==> config.mk <==
export PLATFORM = asap7
export DESIGN_NAME = ins_fetch_unit_flat
export DESIGN_NICKNAME = d
export VERILOG_FILES = /design/src/rtl/ins_fetch_unit_if.sv /design/src/rtl/ins_fetch_unit.sv /design/src/flat_wrapper.sv
export SDC_FILE = /design/constraint.sdc
export NUM_CORES = 1
export LEC_CHECK = 0
export BUFFER_PORTS_ARGS = -buffer_cell BUFx2_ASAP7_75t_R
export CORE_MARGIN = 1
export CORE_UTILIZATION = 38
export CORNER = TC
export DETAILED_ROUTE_END_ITERATION = 8
export SYNTH_ARGS = -nofsm -noshare
export SYNTH_HDL_FRONTEND = slang
export SYNTH_SLANG_ARGS = --single-unit
==> constraint.sdc <==
# times in ps, capacitances in fF
create_clock -name SYS_clk -period 600 [get_ports SYS_clk]
set_input_delay 30 -clock SYS_clk [delete_from_list [all_inputs] [get_ports SYS_clk]]
set_output_delay 30 -clock SYS_clk [all_outputs]
set_load 2 [all_outputs]
==> src/rtl/ins_fetch_unit_if.sv <==
// Handshake bundle shared by the fetch stage, instruction memory and decode.
interface ins_fetch_unit_if;
  logic        IMEM_req_valid;
  logic [31:0] IMEM_req_address;
  logic        IMEM_req_ready;
  logic        IMEM_resp_valid;
  logic [31:0] IMEM_resp_data;
  logic        ins_valid;
  logic [31:0] instruction;
  logic [31:0] PC;
  logic        ins_ready;
  logic        redirect_valid;
  logic [31:0] redirect_PC;
  logic        misaligned_redirect;

  modport master (
    output IMEM_req_valid,
    output IMEM_req_address,
    input  IMEM_req_ready,
    input  IMEM_resp_valid,
    input  IMEM_resp_data,
    output ins_valid,
    output instruction,
    output PC,
    input  ins_ready,
    input  redirect_valid,
    input  redirect_PC,
    output misaligned_redirect
  );

  modport slave (
    input  IMEM_req_valid,
    input  IMEM_req_address,
    output IMEM_req_ready,
    output IMEM_resp_valid,
    output IMEM_resp_data,
    input  ins_valid,
    input  instruction,
    input  PC,
    output ins_ready,
    output redirect_valid,
    output redirect_PC,
    input  misaligned_redirect
  );
endinterface

==> src/rtl/ins_fetch_unit.sv <==
// Instruction fetch: in-order word requests, PC-tagged response FIFO,
// redirect flush with discard of in-flight responses.
module ins_fetch_unit #(
  parameter logic [31:0] RESET_PC = 32'h0000_0000,
  parameter int          DEPTH    = 4
) (
  input logic              SYS_clk,
  input logic              SYS_reset,
  ins_fetch_unit_if.master bus
);
  localparam int AW = $clog2(DEPTH);
  localparam int CW = $clog2(DEPTH + 1);

  typedef enum logic {FETCH, FLUSH} state_t;

  state_t        state;
  logic          active;
  logic          misaligned;
  logic [31:0]   fetch_pc;
  logic [CW-1:0] count;
  logic [CW-1:0] outstanding;
  logic [CW-1:0] drop_count;
  logic [CW-1:0] drop_next;
  logic [AW-1:0] rd_ptr;
  logic [AW-1:0] wr_ptr;
  logic [31:0]   pc_mem  [DEPTH];
  logic [31:0]   ins_mem [DEPTH];

  logic        redirect;
  logic        credit;
  logic        req_valid;
  logic        accept;
  logic        resp_ok;
  logic        push;
  logic        pop;
  logic [31:0] resp_pc;

  assign redirect  = bus.redirect_valid;
  assign credit    = (32'(count) + 32'(outstanding)) < 32'(DEPTH);
  assign req_valid = active && (state == FETCH)
                  && credit && !redirect;
  assign accept    = req_valid && bus.IMEM_req_ready;

  // Responses with nothing to account for are protocol violations.
  assign resp_ok = bus.IMEM_resp_valid
                && ((state == FETCH) ? (outstanding != '0)
                                     : (drop_count != '0));
  assign push    = (state == FETCH) && resp_ok && !redirect;
  assign pop     = (count != '0) && bus.ins_ready && !redirect;

  // Requests are sequential, so the oldest in-flight PC trails fetch_pc.
  assign resp_pc   = fetch_pc - 32'({outstanding, 2'b00});
  assign drop_next = drop_count + outstanding - CW'(resp_ok);

  assign bus.IMEM_req_valid      = req_valid;
  assign bus.IMEM_req_address    = active ? fetch_pc : 32'h0;
  assign bus.ins_valid           = (count != '0);
  assign bus.instruction         = ins_mem[rd_ptr];
  assign bus.PC                  = pc_mem[rd_ptr];
  assign bus.misaligned_redirect = misaligned;

  always_ff @(posedge SYS_clk or negedge SYS_reset) begin
    if (!SYS_reset) begin
      state       <= FETCH;
      active      <= 1'b0;
      misaligned  <= 1'b0;
      fetch_pc    <= RESET_PC;
      count       <= '0;
      outstanding <= '0;
      drop_count  <= '0;
      rd_ptr      <= '0;
      wr_ptr      <= '0;
      for (int i = 0; i < DEPTH; i++) begin
        pc_mem[i]  <= '0;
        ins_mem[i] <= '0;
      end
    end else begin
      active <= 1'b1;
      if (redirect) begin
        fetch_pc    <= {bus.redirect_PC[31:2], 2'b00};
        count       <= '0;
        rd_ptr      <= '0;
        wr_ptr      <= '0;
        outstanding <= '0;
        drop_count  <= drop_next;
        state       <= (drop_next != '0) ? FLUSH : FETCH;
        if (bus.redirect_PC[1:0] != 2'b00)
          misaligned <= 1'b1;
      end else begin
        if (accept)
          fetch_pc <= fetch_pc + 32'd4;
        if (push) begin
          pc_mem[wr_ptr]  <= resp_pc;
          ins_mem[wr_ptr] <= bus.IMEM_resp_data;
          wr_ptr          <= wr_ptr + AW'(1);
        end
        if (pop)
          rd_ptr <= rd_ptr + AW'(1);
        count       <= count + CW'(push) - CW'(pop);
        outstanding <= outstanding + CW'(accept) - CW'(push);
        if ((state == FLUSH) && resp_ok) begin
          drop_count <= drop_count - CW'(1);
          if (drop_count == CW'(1))
            state <= FETCH;
        end
      end
    end
  end
endmodule

==> src/flat_wrapper.sv <==
// flat-port wrapper written by rule: the top's interface ports become plain ports
module ins_fetch_unit_flat 
#(
  parameter logic [31:0] RESET_PC = 32'h0000_0000,
  parameter int          DEPTH    = 4
)
  (SYS_clk, SYS_reset, bus_IMEM_req_valid, bus_IMEM_req_address, bus_IMEM_req_ready, bus_IMEM_resp_valid, bus_IMEM_resp_data, bus_ins_valid, bus_instruction, bus_PC, bus_ins_ready, bus_redirect_valid, bus_redirect_PC, bus_misaligned_redirect);
  ins_fetch_unit_if bus_i ();
  input logic SYS_clk;
  input logic SYS_reset;
  output wire logic [$bits(bus_i.IMEM_req_valid)-1:0] bus_IMEM_req_valid;
  output wire logic [$bits(bus_i.IMEM_req_address)-1:0] bus_IMEM_req_address;
  input wire logic [$bits(bus_i.IMEM_req_ready)-1:0] bus_IMEM_req_ready;
  input wire logic [$bits(bus_i.IMEM_resp_valid)-1:0] bus_IMEM_resp_valid;
  input wire logic [$bits(bus_i.IMEM_resp_data)-1:0] bus_IMEM_resp_data;
  output wire logic [$bits(bus_i.ins_valid)-1:0] bus_ins_valid;
  output wire logic [$bits(bus_i.instruction)-1:0] bus_instruction;
  output wire logic [$bits(bus_i.PC)-1:0] bus_PC;
  input wire logic [$bits(bus_i.ins_ready)-1:0] bus_ins_ready;
  input wire logic [$bits(bus_i.redirect_valid)-1:0] bus_redirect_valid;
  input wire logic [$bits(bus_i.redirect_PC)-1:0] bus_redirect_PC;
  output wire logic [$bits(bus_i.misaligned_redirect)-1:0] bus_misaligned_redirect;
  assign bus_IMEM_req_valid = bus_i.IMEM_req_valid;
  assign bus_IMEM_req_address = bus_i.IMEM_req_address;
  assign bus_i.IMEM_req_ready = bus_IMEM_req_ready;
  assign bus_i.IMEM_resp_valid = bus_IMEM_resp_valid;
  assign bus_i.IMEM_resp_data = bus_IMEM_resp_data;
  assign bus_ins_valid = bus_i.ins_valid;
  assign bus_instruction = bus_i.instruction;
  assign bus_PC = bus_i.PC;
  assign bus_i.ins_ready = bus_ins_ready;
  assign bus_i.redirect_valid = bus_redirect_valid;
  assign bus_i.redirect_PC = bus_redirect_PC;
  assign bus_misaligned_redirect = bus_i.misaligned_redirect;
  ins_fetch_unit #(.RESET_PC(RESET_PC), .DEPTH(DEPTH)) u_core (.SYS_clk(SYS_clk), .SYS_reset(SYS_reset), .bus(bus_i));
endmodule
==> asap7_excerpts/config.mk <==
# From asap7/config.mk (excerpt)
# The design's config.mk overrides what is set with ?=.
export DONT_USE_CELLS          = *x1p*_ASAP7* *xp*_ASAP7*
export DONT_USE_CELLS          += SDF* ICG*
export PLACE_DENSITY ?= 0.60
export MIN_ROUTING_LAYER       ?= M2
export MIN_CLK_ROUTING_LAYER   ?= M4
export MAX_ROUTING_LAYER       ?= M7
==> asap7_excerpts/tech.lef <==
# From asap7/lef/asap7_tech_1x_201209.lef (excerpt)
LAYER M1
  TYPE ROUTING ;
  DIRECTION VERTICAL ;
  PITCH 0.036 ;
  WIDTH 0.018 ;
END M1
LAYER M2
  TYPE ROUTING ;
  DIRECTION HORIZONTAL ;
  WIDTH 0.018 ;
  PITCH 0.045 0.036 ;
END M2
LAYER M3
  TYPE ROUTING ;
  DIRECTION VERTICAL ;
  PITCH 0.036 ;
  WIDTH 0.018 ;
END M3
LAYER M4
  TYPE ROUTING ;
  DIRECTION HORIZONTAL ;
  PITCH 0.048 ;
  WIDTH 0.024 ;
END M4
LAYER M5
  TYPE ROUTING ;
  DIRECTION VERTICAL ;
  PITCH 0.048 ;
  WIDTH 0.024 ;
END M5
LAYER M6
  TYPE ROUTING ;
  DIRECTION HORIZONTAL ;
  PITCH 0.064 ;
  WIDTH 0.032 ;
END M6
LAYER M7
  TYPE ROUTING ;
  DIRECTION VERTICAL ;
  PITCH 0.064 ;
  WIDTH 0.032 ;
  TYPE ROUTING ;
  DIRECTION VERTICAL ;
END M7
# From asap7/lef/asap7sc7p5t_28_R_1x_220121a.lef (excerpt)
SITE asap7sc7p5t
  CLASS CORE ;
  SIZE 0.054 BY 0.270 ;
END asap7sc7p5t
==> asap7_excerpts/setRC.tcl <==
# From asap7/setRC.tcl (excerpt)
# Resistance in kohm and capacitance in fF, per um of wire. Final timing uses extracted values instead.
set_layer_rc -layer M2 -resistance 4.62311E-02 -capacitance 1.84542E-01
set_layer_rc -layer M3 -resistance 3.63251E-02 -capacitance 1.53955E-01
set_layer_rc -layer M4 -resistance 2.03083E-02 -capacitance 1.89434E-01
set_layer_rc -layer M5 -resistance 1.93005E-02 -capacitance 1.71593E-01
set_layer_rc -layer M6 -resistance 1.18619E-02 -capacitance 1.76146E-01
set_layer_rc -layer M7 -resistance 1.25311E-02 -capacitance 1.47030E-01
set_wire_rc -signal -resistance 3.23151E-02 -capacitance 1.73323E-01
set_wire_rc -clock -resistance 5.13971E-02 -capacitance 1.44549E-01
==> asap7_excerpts/cells.lib <==
/* Excerpt of the cell library that the flow read, with its values unchanged. It holds, for a
   selection of cell families, the type with the most instances after synthesis of run 1. It also
   covers part of the worst setup path after synthesis of run 1. Delay tables are given for some
   arcs of that path, cut to the rows and columns near its slews and loads. Where several tables fit
   an arc's edges, the slowest sets its delay; tables that set no delay on this path are left out.
   The other tables are samples, cut to their first index points. Units and nominal conditions, the
   same in each file, are given once. Other cells, attributes and tables are omitted. */
/* asap7/lib/NLDM/asap7sc7p5t_AO_RVT_TT_nldm_211120.lib.gz */
library (asap7sc7p5t_AO_RVT_TT_nldm_211120) {
  delay_model : table_lookup;
  capacitive_load_unit (1,ff);
  leakage_power_unit : "1pW";
  time_unit : "1ps";
  voltage_unit : "1V";
  nom_temperature : 25;
  nom_voltage : 0.7;
  operating_conditions (PVT_0P7V_25C) {
    process : 1;
    temperature : 25;
    voltage : 0.7;
  }
  lu_table_template (delay_template_7x7_x1) {
    variable_1 : input_net_transition;
    variable_2 : total_output_net_capacitance;
  }
  power_lut_template (power_template_7x7_x1) {
    variable_1 : input_transition_time;
    variable_2 : total_output_net_capacitance;
  }
  cell (AO21x1_ASAP7_75t_R) {
    area : 0.08748;
    leakage_power () {
      value : 121.333;
    }
    pin (Y) {
      direction : output;
      function : "(A1 * A2) + (B)";
      max_capacitance : 46.08;
      timing () {
        related_pin : "A1";
        timing_sense : positive_unate;
        timing_type : combinational;
        cell_fall (delay_template_7x7_x1) {
          index_1 ("10, 20");
          index_2 ("0.72, 1.44");
          values ( \
            "21.1685, 24.2102", \
            "24.4273, 27.4572" \
          );
        }
      }
      internal_power () {
        related_pin : "B";
        when : "(!A1 * !A2)";
        rise_power (power_template_7x7_x1) {
          index_1 ("5, 10");
          index_2 ("0.72, 1.44, 2.88");
          values ( \
            "0.101072, 0.105126, 0.108445", \
            "0.096912, 0.100737, 0.104178" \
          );
        }
      }
    }
    pin (A1) {
      direction : input;
      capacitance : 0.556025;
    }
    pin (A2) {
      direction : input;
      capacitance : 0.57002;
    }
    pin (B) {
      direction : input;
      capacitance : 0.570737;
    }
  }
}
/* asap7/lib/NLDM/asap7sc7p5t_INVBUF_RVT_TT_nldm_220122.lib.gz */
library (asap7sc7p5t_INVBUF_RVT_TT_nldm_211120) {
  lu_table_template (delay_template_7x7_x1) {
    variable_1 : input_net_transition;
    variable_2 : total_output_net_capacitance;
  }
  cell (BUFx2_ASAP7_75t_R) {
    area : 0.0729;
    pin (Y) {
      direction : output;
      function : "A";
      max_capacitance : 92.16;
      timing () {
        related_pin : "A";
        timing_sense : positive_unate;
        timing_type : combinational;
        cell_fall (delay_template_7x7_x1) {
          index_1 ("10, 20");
          index_2 ("2.88, 5.76, 11.52");
          values ( \
            "23.2247, 28.4881, 38.1668", \
            "26.8191, 32.0155, 41.7962" \
          );
        }
      }
    }
    pin (A) {
      direction : input;
      capacitance : 0.534279;
    }
  }
  cell (INVx1_ASAP7_75t_R) {
    area : 0.04374;
    pin (Y) {
      direction : output;
      function : "!A";
      max_capacitance : 46.08;
      timing () {
        related_pin : "A";
        timing_sense : negative_unate;
        timing_type : combinational;
        cell_rise (delay_template_7x7_x1) {
          index_1 ("10, 20, 40, 80");
          index_2 ("0.72, 1.44");
          values ( \
            "8.69936, 11.6159", \
            "11.5932, 15.2686", \
            "15.6899, 20.6986", \
            "21.0838, 28.1233" \
          );
        }
      }
    }
    pin (A) {
      direction : input;
      capacitance : 0.619928;
    }
  }
}
/* asap7/lib/NLDM/asap7sc7p5t_SEQ_RVT_TT_nldm_220123.lib */
library (asap7sc7p5t_SEQ_RVT_TT_nldm_220123) {
  lu_table_template (delay_template_7x7) {
    variable_1 : input_net_transition;
    variable_2 : total_output_net_capacitance;
  }
  power_lut_template (passive_power_template_7x1) {
    variable_1 : input_transition_time;
  }
  cell (DFFASRHQNx1_ASAP7_75t_R) {
    area : 0.37908;
    leakage_power () {
      value : 288.555;
    }
    pin (QN) {
      direction : output;
      function : "IQN";
      max_capacitance : 46.08;
      timing () {
        related_pin : "CLK";
        timing_sense : non_unate;
        timing_type : rising_edge;
        cell_fall (delay_template_7x7) {
          index_1 ("5, 10");
          index_2 ("0.72, 1.44");
          values ( \
            "52.3163, 58.133", \
            "54.0278, 59.8579" \
          );
        }
      }
    }
    pin (CLK) {
      direction : input;
      capacitance : 0.462899;
      internal_power () {
        when : "(!D * !RESETN * !SETN * !QN)";
        rise_power (passive_power_template_7x1) {
          index_1 ("5, 10, 20");
          values ( \
            "0.267014, 0.264108, 0.259228" \
          );
        }
      }
    }
    pin (D) {
      direction : input;
      capacitance : 0.561679;
    }
    pin (RESETN) {
      direction : input;
      capacitance : 0.73979;
    }
    pin (SETN) {
      direction : input;
      capacitance : 1.07945;
    }
    ff (IQN,IQNN) {
      clear : "!SETN";
      clocked_on : "CLK";
      next_state : "!D";
      preset : "!RESETN";
    }
  }
}
/* asap7/lib/NLDM/asap7sc7p5t_SIMPLE_RVT_TT_nldm_211120.lib.gz */
library (asap7sc7p5t_SIMPLE_RVT_TT_nldm_211120) {
  lu_table_template (delay_template_7x7_x1) {
    variable_1 : input_net_transition;
    variable_2 : total_output_net_capacitance;
  }
  cell (AND5x1_ASAP7_75t_R) {
    area : 0.11664;
    pin (Y) {
      direction : output;
      function : "(A * B * C * D * E)";
      max_capacitance : 368.64;
      timing () {
        related_pin : "E";
        timing_sense : positive_unate;
        timing_type : combinational;
        cell_rise (delay_template_7x7_x1) {
          index_1 ("20, 40, 80");
          index_2 ("5.76, 11.52");
          values ( \
            "63.2084, 86.7433", \
            "65.7611, 89.3145", \
            "69.8445, 93.4479" \
          );
        }
      }
    }
    pin (A) {
      direction : input;
      capacitance : 0.515454;
    }
    pin (B) {
      direction : input;
      capacitance : 0.467662;
    }
    pin (C) {
      direction : input;
      capacitance : 0.466734;
    }
    pin (D) {
      direction : input;
      capacitance : 0.468173;
    }
    pin (E) {
      direction : input;
      capacitance : 0.505024;
    }
  }
  cell (FAx1_ASAP7_75t_R) {
    area : 0.20412;
    pin (CON) {
      direction : output;
      function : "(!A * !B) + (!A * !CI) + (!B * !CI)";
      max_capacitance : 46.08;
      timing () {
        related_pin : "CI";
        timing_sense : negative_unate;
        timing_type : combinational;
        when : "(!A * B)";
        cell_rise (delay_template_7x7_x1) {
          index_1 ("40, 80");
          index_2 ("1.44, 2.88");
          values ( \
            "35.5839, 47.0042", \
            "46.6601, 60.2238" \
          );
        }
      }
    }
    pin (SN) {
      direction : output;
      function : "(A * B * !CI) + (A * !B * CI) + (!A * B * CI) + (!A * !B * !CI)";
      max_capacitance : 46.08;
    }
    pin (A) {
      direction : input;
      capacitance : 1.82696;
    }
    pin (B) {
      direction : input;
      capacitance : 1.99671;
    }
    pin (CI) {
      direction : input;
      capacitance : 1.49446;
    }
  }
  cell (NOR2x1_ASAP7_75t_R) {
    area : 0.08748;
    leakage_power () {
      value : 82.0628;
    }
    pin (Y) {
      direction : output;
      function : "(!A * !B)";
      max_capacitance : 46.08;
    }
    pin (A) {
      direction : input;
      capacitance : 1.00136;
    }
    pin (B) {
      direction : input;
      capacitance : 1.01718;
    }
  }
  cell (XNOR2x2_ASAP7_75t_R) {
    area : 0.16038;
    pin (Y) {
      direction : output;
      function : "(A * B) + (!A * !B)";
      max_capacitance : 92.16;
      timing () {
        related_pin : "B";
        timing_sense : negative_unate;
        timing_type : combinational;
        when : "!A";
        cell_fall (delay_template_7x7_x1) {
          index_1 ("10, 20, 40");
          index_2 ("1.44, 2.88");
          values ( \
            "35.6131, 39.2336", \
            "38.2382, 41.883", \
            "42.1618, 45.8018" \
          );
        }
      }
    }
    pin (A) {
      direction : input;
      capacitance : 0.972655;
    }
    pin (B) {
      direction : input;
      capacitance : 0.940348;
    }
  }
}
The excerpt's cells in the synthesized netlist of run 1:

Cells by type
* AO21x1: count 393, area of all instances 34.380 um2
* DFFASRHQNx1: count 294, area of all instances 111.450 um2
* NOR2x1: count 219, area of all instances 19.158 um2
* INVx1: count 162, area of all instances 7.086 um2
* BUFx2: count 130, area of all instances 9.477 um2
* XNOR2x2: count 43, area of all instances 6.896 um2
* AND5x1: count 6, area of all instances 0.700 um2
* FAx1: count 5, area of all instances 1.021 um2
* types not in the excerpt (25): count 450, area of all instances 44.221 um2
* all cells: count 1702, area of all instances 234.388 um2

Worst setup path after synthesis of run 1, arc by arc:

No wires, ideal clock.

* path kind: register to register
* clock arrival at the launching flip-flop: 0.0 ps

Arc by arc
* DFFASRHQNx1: timing arc CLK -> QN, edge in and out rise -> fall, slew at the input 0.0 ps, fanout 1, output load 0.53 fF, cell delay 49.1 ps
* BUFx2: timing arc A -> Y, edge in and out fall -> fall, slew at the input 19.5 ps, fanout 9, output load 5.98 fF, cell delay 32.2 ps
* INVx1: timing arc A -> Y, edge in and out fall -> rise, slew at the input 24.4 ps, fanout 2, output load 1.08 fF, cell delay 14.5 ps
* AND2x2: timing arc B -> Y, edge in and out rise -> rise, slew at the input 16.4 ps, fanout 1, output load 1.49 fF, cell delay 23.1 ps
* FAx1: timing arc CI -> CON, edge in and out rise -> fall, slew at the input 12.2 ps, fanout 1, output load 1.49 fF, cell delay 21.1 ps
* FAx1: timing arc CI -> CON, edge in and out fall -> rise, slew at the input 41.8 ps, fanout 4, output load 2.52 fF, cell delay 44.7 ps
* AND5x1: timing arc E -> Y, edge in and out rise -> rise, slew at the input 66.7 ps, fanout 4, output load 2.52 fF, cell delay 55.2 ps
* AND5x1: timing arc E -> Y, edge in and out rise -> rise, slew at the input 32.4 ps, fanout 9, output load 5.71 fF, cell delay 64.6 ps
* AND4x1: timing arc D -> Y, edge in and out rise -> rise, slew at the input 58.8 ps, fanout 5, output load 3.09 fF, cell delay 48.7 ps
* AND5x1: timing arc E -> Y, edge in and out rise -> rise, slew at the input 35.4 ps, fanout 1, output load 0.94 fF, cell delay 45.5 ps
* XNOR2x2: timing arc B -> Y, edge in and out rise -> fall, slew at the input 19.1 ps, fanout 4, output load 2.23 fF, cell delay 40.0 ps
* AO21x1: timing arc A1 -> Y, edge in and out fall -> fall, slew at the input 15.3 ps, fanout 1, output load 0.56 fF, cell delay 22.2 ps

* data arrival time: 461.0 ps
* data required time: 591.5 ps
* path slack: 130.5 ps

==> metrics.yaml, run 1 <==
finish:
  n_antenna_cell: 0
  final_common_cell: "AO21x1"
  stdcell_count: 2480
  final_util_pct: 46.0
  final_cell_mix: "AO21x1 (393), BUFx2 (375), TIEHIx1 (295)"
  num-nets-final: 2363
  drive_gt1_share_pct: 31.7
  stdcell_area_um2: 280
  fillCellCount: 3107
  syn_to_final_growth_pct: 19.5
power_and_ir_drop:
  clock_power_share_pct: 27.4
  p_leak_nw: 229
  comb_power_share_pct: 39.0
  switching_share_pct: 35.6
  irDropWorstVdd_mv: 2.08
  intPower_mw: 1.03
  seq_power_share_pct: 33.6
  power_density_nw_per_um2: 5680
  power.switching_uw: 566
floorplanning:
  io_pins: 169
  die_x_um: 26.8
  die_y_um: 26.8
  core_area_um2: 609
  num_rows: 91
  dieArea_um2: 720
  start_util_pct: 38.5
global_routing:
  grt_pass1_vias: 15858
  grt_start_max_net_pins: 121
  gr-usage-all-layers_pct: 8.86
  grt-ovfl-total: 0
  grt_pass1_wl_um: 8460
placed_design:
  port_buffers: 164
  globalplace.congestion: 0.551
  hpwl_um: 3300
  numPlacedInstances: 2241
  dpl_cell_area_um2: 258
  pre_cts_ws_ps: 123
timing:
  setup_tns_ps: 0
  setup_ws_ps: 120
  min_period_over_period_pct: 80.0
  finalSetupViolations: 0
  fin_skew_ps: 9.46
  period_needed_ps: 480
  max_freq_ghz: 2.08
  finalMaxSlewViolations: 0
  worst_slew_pin_slew_ps: 312
  slew_headroom_pct: 2.38
  rsz0062_at_grt: "no"
  timing_hold_violations_final: 0
worst_hold_path:
  hp-class: "in -> reg"
setup_path:
  cp_max_fo: 5
  worstPathArrival_ps: 561
  required_ps: 681
  criticalPathCategory: "reg -> reg"
  critPathCaptureType: "register"
  critical_path.startpoint_type: "register"
detailed_routing:
  post-route-drc-count: 0
  wl_m3_um: 2580
  detail_route.wl_per_cell_um: 2.17
  first_pass_iters: 4
  m2_length_um: 2240
  drt_iter0_drc: 377
  detailroute.wirelength.m4_um: 466
  final_antenna_net_count: 0
  highest_layer: "M5"
  vias: 17273
  viasPerCell: 6.96
  routed_wl_um: 5390
logic_synthesis:
  ys_ff_latch: 294
  yosys_warnings: 1
  synth_area_per_cell_um2: 0.138
  syn_inst: 1702
  synth_cell_types: 33
  syn_area_um2: 234
  ys_seq_area_share_pct: 47.5
clock_network:
  clk_pin_slew_worst_paths_ps: 19
  ctsLongestPathBuffers: 3
  clock_latency_ps: 89
  clockRootBuffer: "BUFx8"
  cts.sinks: 294
  cts_tree: "built"
  hold_buffers: 206
  cts_setup_buffers: 0
  htreeDepth: 1
  cts_buffers: 18
job:
  maxCapViolations: 0
outcome:
  status: "finished, final reports clean"
## flip-flops by register name, summed over array words and instances, names as in the netlist
register and flops:
u_core.ins_mem 128, u_core.pc_mem 120, u_core.fetch_pc 30, u_core.count 3, u_core.drop_count 3, u_core.outstanding 3
u_core.rd_ptr 2, u_core.wr_ptr 2, u_core.active 1, u_core.bus.misaligned_redirect 1, u_core.state 1
## metrics by stage
stage,power (mW),hold WS [ps]
after floorplan,0.993,8.84
after global placement,1.15,42.0
after detailed placement,1.15,45.0
after CTS,1.61,0.148
after global routing,1.65,2.02
final,1.59,4.23
## cells by family after synthesis
| logic type | count (synthesis) | synth area share, % |
|---|---|---|
| and+or+nand+nor | 547 | 20.7 |
| AOI/OAI and AO/OA | 504 | 20.3 |
| buffers and inverters | 296 | 7.29 |
| DFF | 294 | 47.5 |
| xor gates and xnor gates | 52 | 3.56 |
| adders and majority gates | 7 | 0.547 |
| other | 2 | 0.0373 |
## routing by layer
| layer | up-vias | GRT usage, % |
|---|---|---|
| M6 | 0 | 0 |
| M1 | 6403 | - |
| M4 | 100 | 1.76 |
| M7 | - | 0 |
| M2 | 9840 | 22.6 |
| M5 | 0 | 1.09 |
| M3 | 930 | 17.8 |
## power by group through the flow
| stage | Combinational, mW | Sequential, mW | Clock (mW) |
|---|---|---|---|
| 3_3_place_gp | 0.600 | 0.546 | 0 |
| 5_1_grt | 0.656 | 0.538 | 0.460 |
| 6_report | 0.621 | 0.536 | 0.436 |
| 3_5_place_dp | 0.603 | 0.546 | 0 |
| 2_1_floorplan | 0.470 | 0.523 | 0 |
| 4_1_cts | 0.627 | 0.536 | 0.443 |
## cell type report
| class | instances | area, um2 | share of cell area [%] |
|---|---|---|---|
| timing repair buffer | 403 | 30.5 | 10.9 |
| multi-input combinational | 1110 | 106 | 37.7 |
| tie | 299 | 13.1 | 4.67 |
| sequential | 294 | 111 | 39.8 |
| clock inverter | 4 | 0.423 | 0.151 |
| tap | 182 | 5.31 | 1.89 |
| clock buffer | 26 | 6.50 | 2.32 |
| inverter | 162 | 7.10 | 2.53 |
## path summary, 6_finish.rpt
path / startpoint / endpoint / slack (ps) / cells past startpoint
min in group asynchronous: SYS_reset / u_core.ins_mem[118]$_DFFE_PN0P_ / 7 / 5
min reg2reg: u_core.pc_mem[68]$_DFFE_PN0P_ / u_core.pc_mem[68]$_DFFE_PN0P_ / 59 / 1
max: u_core.outstanding[1]$_DFF_PN0_ / u_core.pc_mem[60]$_DFFE_PN0P_ / 120 / 9
max reg2reg: u_core.outstanding[1]$_DFF_PN0_ / u_core.pc_mem[60]$_DFFE_PN0P_ / 120 / 9
max in group asynchronous: SYS_reset / u_core.ins_mem[38]$_DFFE_PN0P_ / 476 / 5
min: bus_redirect_PC[31] / u_core.fetch_pc[31]$_DFFE_PN0P_ / 4 / 4
## Yosys cell counts
master         n  area (um2)
OR5x1          2       0.233
OR3x1         28        2.45
BUFx3          1      0.0875
XOR2x2         9        1.44
OR4x1         10        1.02
FAx1           5        1.02
INVx1        162        7.09
AOI21x1        6       0.700
XNOR2x2       43        6.90
TIELOx1        1      0.0437
AND2x2       148        12.9
NOR2x1       219        19.2
AO32x1         6       0.700
AND3x1        29        2.54
MAJx2          2       0.262
BUFx2        130        9.48
BUFx6f         3       0.437
NAND3x1        2       0.321
AO221x1        8        1.17
TIEHIx1        1      0.0437
AOI221x1       1       0.204
OAI21x1        7       0.816
AO21x1       393        34.4
NAND2x1       80        7.00
AO22x1         2       0.262
DFFASRHQNx1  294         111
OR2x2         14        1.22
AOI211x1       2       0.350
AND5x1         6       0.700
AND4x1         8       0.816
OA21x2        15        1.53
OA211x2       64        7.46
NOR3x1         1       0.160
## worst max-delay path, cell delays in order, from the launching register on
cell and delay, ps:
DFFASRHQNx1 77, INVx1 39, FAx1 31, FAx1 49, AND5x1 57, AND5x1 55, AND4x1 50, AND5x1 47
XNOR2x2 41, AO21x1 24
Note: power is estimated with default switching activity, not from simulation.
==> run 2: changes to the inputs <==
- clock period: 600 -> 440 ps (I/O delays scaled with it)
==> run 2 against run 1 <==
  * Clock skew is 2.4 ps lower
  * Sequential share of layout area is 0.83 points lower
  * Via count is 0.46% higher
  * Design area is 2.1% higher
  * First-iteration DRC count is 10% lower
  * Clock power is 42% higher
  * Critical path depth is 1 higher
  * Non-clock buffer count is 48 higher
  * Cell count is 2.1% higher
  * Total power is 40% higher
  * Clock-buffer cell count is 1 higher
  * Critical endpoint is now u_core.pc_mem[31]$_DFFE_PN0P_
  * Highest routed layer unchanged
==> metrics.yaml, run 2 (synthesized netlist as in run 1, its figures left out) <==
outcome:
  status: "finished, final reports clean"
floorplanning:
  num_rows: 91
  start_util_pct: 38.5
  dieArea_um2: 720
  die_y_um: 26.8
  core_area_um2: 609
  die_x_um: 26.8
  io_pins: 169
timing:
  setup_tns_ps: 0
  worst_slew_pin_slew_ps: 231
  finalMaxSlewViolations: 0
  fin_skew_ps: 7.05
  max_freq_ghz: 2.40
  slew_headroom_pct: 27.8
  timing_hold_violations_final: 0
  min_period_over_period_pct: 94.7
  finalSetupViolations: 0
  period_needed_ps: 417
  whs_ps: 4.26
  rsz0062_at_grt: "no"
detailed_routing:
  first_pass_iters: 4
  viasPerCell: 6.86
  routed_wl_um: 5420
  drt_iter0_drc: 339
  m2_length_um: 2180
  final_antenna_net_count: 0
  vias: 17352
  wl_m3_um: 2680
  detail_route.wl_per_cell_um: 2.14
  post-route-drc-count: 0
  detailroute.wirelength.m4_um: 472
setup_path:
  worstPathArrival_ps: 495
  required_ps: 518
  critPathCaptureType: "register"
  criticalPathCategory: "reg -> reg"
  critical_path.startpoint_type: "register"
  cp_max_fo: 4
clock_network:
  cts_tree: "built"
  htreeDepth: 1
  clk_pin_slew_worst_paths_ps: 16
  ctsLongestPathBuffers: 3
  cts.sinks: 294
  clock_latency_ps: 87
  cts_buffers: 19
  clockRootBuffer: "BUFx8"
finish:
  num-nets-final: 2412
  final_util_pct: 47.0
  drive_gt1_share_pct: 33.4
  largest_register: "u_core.ins_mem"
  final_cell_mix: "AO21x1 (393), BUFx2 (389), TIEHIx1 (295)"
  largest_reg_flops: 128
  stdcell_area_um2: 286
  fillCellCount: 3139
  stdcell_count: 2531
  final_common_cell: "AO21x1"
  reg_top3: "u_core.ins_mem: 128 flops, u_core.pc_mem: 120 flops, u_core.fetch_pc: 30 flops"
  n_antenna_cell: 0
  syn_to_final_growth_pct: 22.1
power_and_ir_drop:
  switching_share_pct: 35.3
  clock_power_share_pct: 27.8
  power_density_nw_per_um2: 7780
  seq_power_share_pct: 31.9
  p_leak_nw: 239
  comb_power_share_pct: 40.3
  intPower_mw: 1.44
  power.switching_uw: 785
  irDropWorstVdd_mv: 3.05
job:
  maxCapViolations: 0
placed_design:
  dpl_cell_area_um2: 261
  globalplace.congestion: 0.561
  hpwl_um: 3340
  port_buffers: 164
  numPlacedInstances: 2268
global_routing:
  grt_start_max_net_pins: 90
  grt_pass1_vias: 15937
  grt_pass1_wl_um: 8490
  gr-usage-all-layers_pct: 8.93
  grt-ovfl-total: 0
worst_hold_path:
  hp-class: "in -> reg"
-- run 2: cell types whose count changed in the layout (fill, tap and decap cells not counted), sizes merged --
| cell | delta |
|---|---|
| INV | +1 |
| CKINVDC | +1 |
| BUF | +49 |
-- run 2: per-layer routing --
metal	track usage [%]	part of all wire (%)	vias to the layer above
M7	0	0	-
M6	0	0	0
M5	1.01	1.6	0
M4	1.79	8.7	86
M3	18.4	49	978
M2	22.3	40	9785
M1	-	-	6503
-- run 2: power groups by stage --
stage | Combinational, mW | Clock [mW] | Sequential, mW
2_1_floorplan | 0.641 | 0 | 0.713
3_3_place_gp | 0.848 | 0 | 0.731
3_5_place_dp | 0.854 | 0 | 0.731
4_1_cts | 0.889 | 0.627 | 0.717
5_1_grt | 0.944 | 0.650 | 0.713
6_report | 0.897 | 0.618 | 0.710
-- run 2: worst paths after layout --
check	from	end	cells after the start	slack [ps]
setup / recovery	u_core.outstanding[0]$_DFF_PN0_	u_core.pc_mem[31]$_DFFE_PN0P_	10	23
hold / removal	bus_redirect_PC[15]	u_core.fetch_pc[15]$_DFFE_PN0P_	5	4
setup reg to reg	u_core.outstanding[0]$_DFF_PN0_	u_core.pc_mem[31]$_DFFE_PN0P_	10	23
hold reg to reg	u_core.pc_mem[68]$_DFFE_PN0P_	u_core.pc_mem[68]$_DFFE_PN0P_	1	58
max in group asynchronous	SYS_reset	u_core.ins_mem[66]$_DFFE_PN0P_	5	354
min in group asynchronous	SYS_reset	u_core.ins_mem[62]$_DFFE_PN0P_	5	11
-- run 2: metrics by stage --
| step | worst slack [ps] | total power [mW] |
|---|---|---|
| CTS | 12.4 | 2.23 |
| floorplan | -5.28 | 1.35 |
| finish | 23.5 | 2.23 |
| global placement | 25.7 | 1.58 |
| global route | 6.89 | 2.31 |
| detailed placement | 24.6 | 1.59 |
-- run 2: area by class of cell --
| cell class | instances | area (um2) | area share (%) |
|---|---|---|---|
| Clock buffer | 27 | 6.84 | 2.39 |
| Sequential cell | 294 | 111 | 39.0 |
| Multi-Input combinational cell | 1110 | 106 | 37.1 |
| Clock inverter | 6 | 0.773 | 0.270 |
| Timing Repair Buffer | 451 | 35.5 | 12.4 |
| Inverter | 162 | 7.13 | 2.49 |
| Tap cell | 182 | 5.31 | 1.85 |
| Tie cell | 299 | 13.1 | 4.57 |
-- run 2: repair_timing --
action,in CTS,in global routing
hold buffers,222,2
setup buffers,0,6
setup endpoints to repair,0,6
hold endpoints to repair,256,2
-- run 2: worst max-delay path, cell delays in order (launching register included) --
cell	delay, ps
DFFASRHQNx1	65
INVx2	14
AND2x4	21
FAx1	24
FAx1	36
AND5x1	49
AND5x2	40
AND5x1	56
AND4x1	37
XNOR2x2	41
AO21x1	22
==> run 3: changes to the inputs <==
- ABC_AREA: default -> 1
- CORE_MARGIN: 1 -> 0.75
==> run 3 against run 2 <==
  * Sequential cell count stayed put
  * Non-clock buffer count is 5 higher
  * Sequential share of layout area is 0.87 points lower
  * Critical path type unchanged
  * Critical endpoint is now u_core.pc_mem[51]$_DFFE_PN0P_
==> metrics.yaml, run 3 <==
logic_synthesis:
  synth_top_area_cell: "DFFASRHQNx1"
  ys_ff_latch: 294
  syn_area_um2: 243
  synth_area_per_cell_um2: 0.144
  ys_seq_area_share_pct: 45.9
  synth_cell_types: 38
  synth_area_leaders: "DFFASRHQNx1 (46%), AO21x1 (16%), NOR2x1 (8.3%)"
  synth_top_area_share_pct: 45.9
  yosysMostFrequentCell: "AO21x1"
  syn_inst: 1681
  synth_ff_type: "DFFASRHQNx1"
  yosys_warnings: 1
  synthTopCellsByCount: "AO21x1 (440), DFFASRHQNx1 (294), NOR2x1 (229)"
  synthArstFlopShare_pct: 100
setup_path:
  cpMaxStageDelayCell: "DFFASRHQNx1"
  cp_cell_sequence: "INVx1 > FAx1 > FAx1 > INVx1 > OR4x2 > NOR2x2 > AND3x1 > OAI21x1 > OAI21x1"
  worstPathArrival_ps: 479
  r2r_end: "u_core.pc_mem[51]$_DFFE_PN0P_"
  r2r.worst_path.cells: 9
  critPathCaptureType: "register"
  required_ps: 503
  cp_max_fo: 8
  slowest_delay_ps: 75
  critical_path.startpoint_type: "register"
  criticalPathCategory: "reg -> reg"
  path_buf_inv: 2
  r2r_start: "u_core.outstanding[1]$_DFF_PN0_"
  r2r_setup_slack_ps: 24
  path_delay_family: "simple AND/OR/NAND/NOR gates"
power_and_ir_drop:
  power.switching_mw: 1.08
  seq_power_share_pct: 36.8
  irDropWorstVdd_mv: 3.58
  comb_power_share_pct: 42.7
  switching_share_pct: 35.3
  p_leak_nw: 219
  clock_power_share_pct: 20.5
  power_density_nw_per_um2: 10500
  intPower_mw: 1.98
finish:
  final_common_cell: "AO21x1"
  largest_register: "u_core.ins_mem"
  drive_gt1_share_pct: 28.1
  fillCellCount: 3244
  register_area_um2: 111
  largest_reg_flops: 128
  reg_top3: "u_core.ins_mem: 128 flops, u_core.pc_mem: 120 flops, u_core.fetch_pc: 30 flops"
  num-nets-final: 2394
  syn_to_final_growth_pct: 20.6
  multiInputGateArea_um2: 116
  final_cell_mix: "AO21x1 (440), BUFx2 (427), TIEHIx1 (295)"
  n_antenna_cell: 0
  stdcell_area_um2: 293
clock_network:
  clk_pin_slew_worst_paths_ps: 17
  cts_tree: "built"
  htreeDepth: 1
  cts_buffers: 19
  clockRootBuffer: "BUFx8"
  clock_latency_ps: 93
  ctsLongestPathBuffers: 3
  cts.sinks: 294
  cts_setup_buffers: 0
timing:
  slew_headroom_pct: 16.2
  rsz0062_at_grt: "no"
  period_needed_ps: 416
  finalSetupViolations: 0
  setup_tns_ps: 0
  worst_slew_pin_slew_ps: 268
  min_period_over_period_pct: 94.6
  timing_hold_violations_final: 0
  max_freq_ghz: 2.40
  finalMaxSlewViolations: 0
  fin_skew_ps: 10.6
detailed_routing:
  drt_iter0_drc: 431
  final_antenna_net_count: 0
  viasPerCell: 6.95
  post-route-drc-count: 0
  routed_wl_um: 5640
  first_pass_iters: 4
  vias: 17819
  detail_route.wl_per_cell_um: 2.20
global_routing:
  grt_pass1_wl_um: 8800
  grt-ovfl-total: 0
  grt_pass1_vias: 16424
  grt_start_max_net_pins: 127
  gr-usage-all-layers_pct: 9.49
placed_design:
  hpwl_um: 3500
  port_buffers: 164
  globalplace.congestion: 0.545
  dpl_cell_area_um2: 266
floorplanning:
  die_y_um: 26.8
  core_area_um2: 633
  dieArea_um2: 717
  num_rows: 93
  die_x_um: 26.8
  start_util_pct: 38.3
  io_pins: 169
job:
  maxCapViolations: 0
worst_hold_path:
  hp-class: "in -> async"
outcome:
  status: "finished, final reports clean"
## run 3: cell types whose count changed after synthesis, moves of 36 or more
cell	delta
NAND2x1	+36
INVx1	-101
AOI21x1	+40
AO21x1	+47
OA211x2	-64
XNOR2x2	-40
AND2x2	-92
OAI21x1	+95
## run 3: per-stage QoR
stage	util, %	setup WS, ps	instances	hold WS, ps	total power, mW
5_1_grt	46.2	8.05	2565	2.59	3.18
6_report	46.2	23.7	2565	2.28	3.06
3_3_place_gp	42.0	12.9	2269	37.0	2.39
4_1_cts	46.2	3.63	2565	2.56	3.08
2_1_floorplan	-	42.1	1978	0.837	2.11
3_5_place_dp	42.0	13.2	2269	36.1	2.40
## run 3: worst register-to-register path: stages (launching register included)
cell         delay, ps
DFFASRHQNx1         75
INVx1               42
FAx1                32
FAx1                39
INVx1               14
OR4x2               67
NOR2x2              38
AND3x1              50
OAI21x1             18
OAI21x1             13
## run 3: worst max-delay path by stage
stage	endpoint	slack [ps]	start	cells past startpoint
2_1_floorplan	u_core.pc_mem[124]$_DFFE_PN0P_	42	u_core.outstanding[1]$_DFF_PN0_	11
3_3_place_gp	u_core.pc_mem[83]$_DFFE_PN0P_	13	u_core.outstanding[1]$_DFF_PN0_	9
3_5_place_dp	u_core.pc_mem[83]$_DFFE_PN0P_	13	u_core.outstanding[1]$_DFF_PN0_	9
4_1_cts	u_core.pc_mem[51]$_DFFE_PN0P_	4	u_core.outstanding[1]$_DFF_PN0_	9
5_1_grt	u_core.ins_mem[99]$_DFFE_PN0P_	8	u_core.outstanding[2]$_DFF_PN0_	10
6_report	u_core.pc_mem[51]$_DFFE_PN0P_	24	u_core.outstanding[1]$_DFF_PN0_	9
## run 3: power by group through the flow
| stage | Combinational, mW | Sequential [mW] | Clock [mW] |
|---|---|---|---|
| 2_1_floorplan | 1.00 | 1.11 | 0 |
| 3_3_place_gp | 1.25 | 1.14 | 0 |
| 3_5_place_dp | 1.25 | 1.14 | 0 |
| 4_1_cts | 1.32 | 1.13 | 0.637 |
| 5_1_grt | 1.38 | 1.14 | 0.660 |
| 6_report | 1.31 | 1.13 | 0.627 |
## run 3: per-layer routing
metal	track usage [%]	routed length [um]	part of all wire (%)
M2	23.4	2230	40
M3	20.0	2830	50
M4	1.61	474	8.4
M5	1.09	104	1.8
M6	0	0	0
M7	0	0	0
## run 3: what timing repair did
action | in CTS | in global routing
endpoints found under the setup margin | 0 | 5
hold endpoints to repair | 260 | 0
hold buffers | 262 | 0
## run 3: layout make-up
type                    instances  area share, %
multi-input cells            1183           39.6
flip-flops and latches        294           38.1
repair buffers                456           11.9
tie cells                     299           4.47
clock buffers                  27           2.35
well taps                     233           2.32
inverters                      66           1.05
clock inverters                 7          0.289
## run 3: logic make-up (layout without fill, tap and decap cells)
logic type,after synthesis,after routing,synth area share [%]
compound gates,658,658,26.4
simple gates,477,477,18.0
flops,294,294,45.9
buf+inv,202,556,6.34
xor+xnor,42,42,2.78
fa+ha+maj,6,6,0.475
other cells,2,299,0.0360
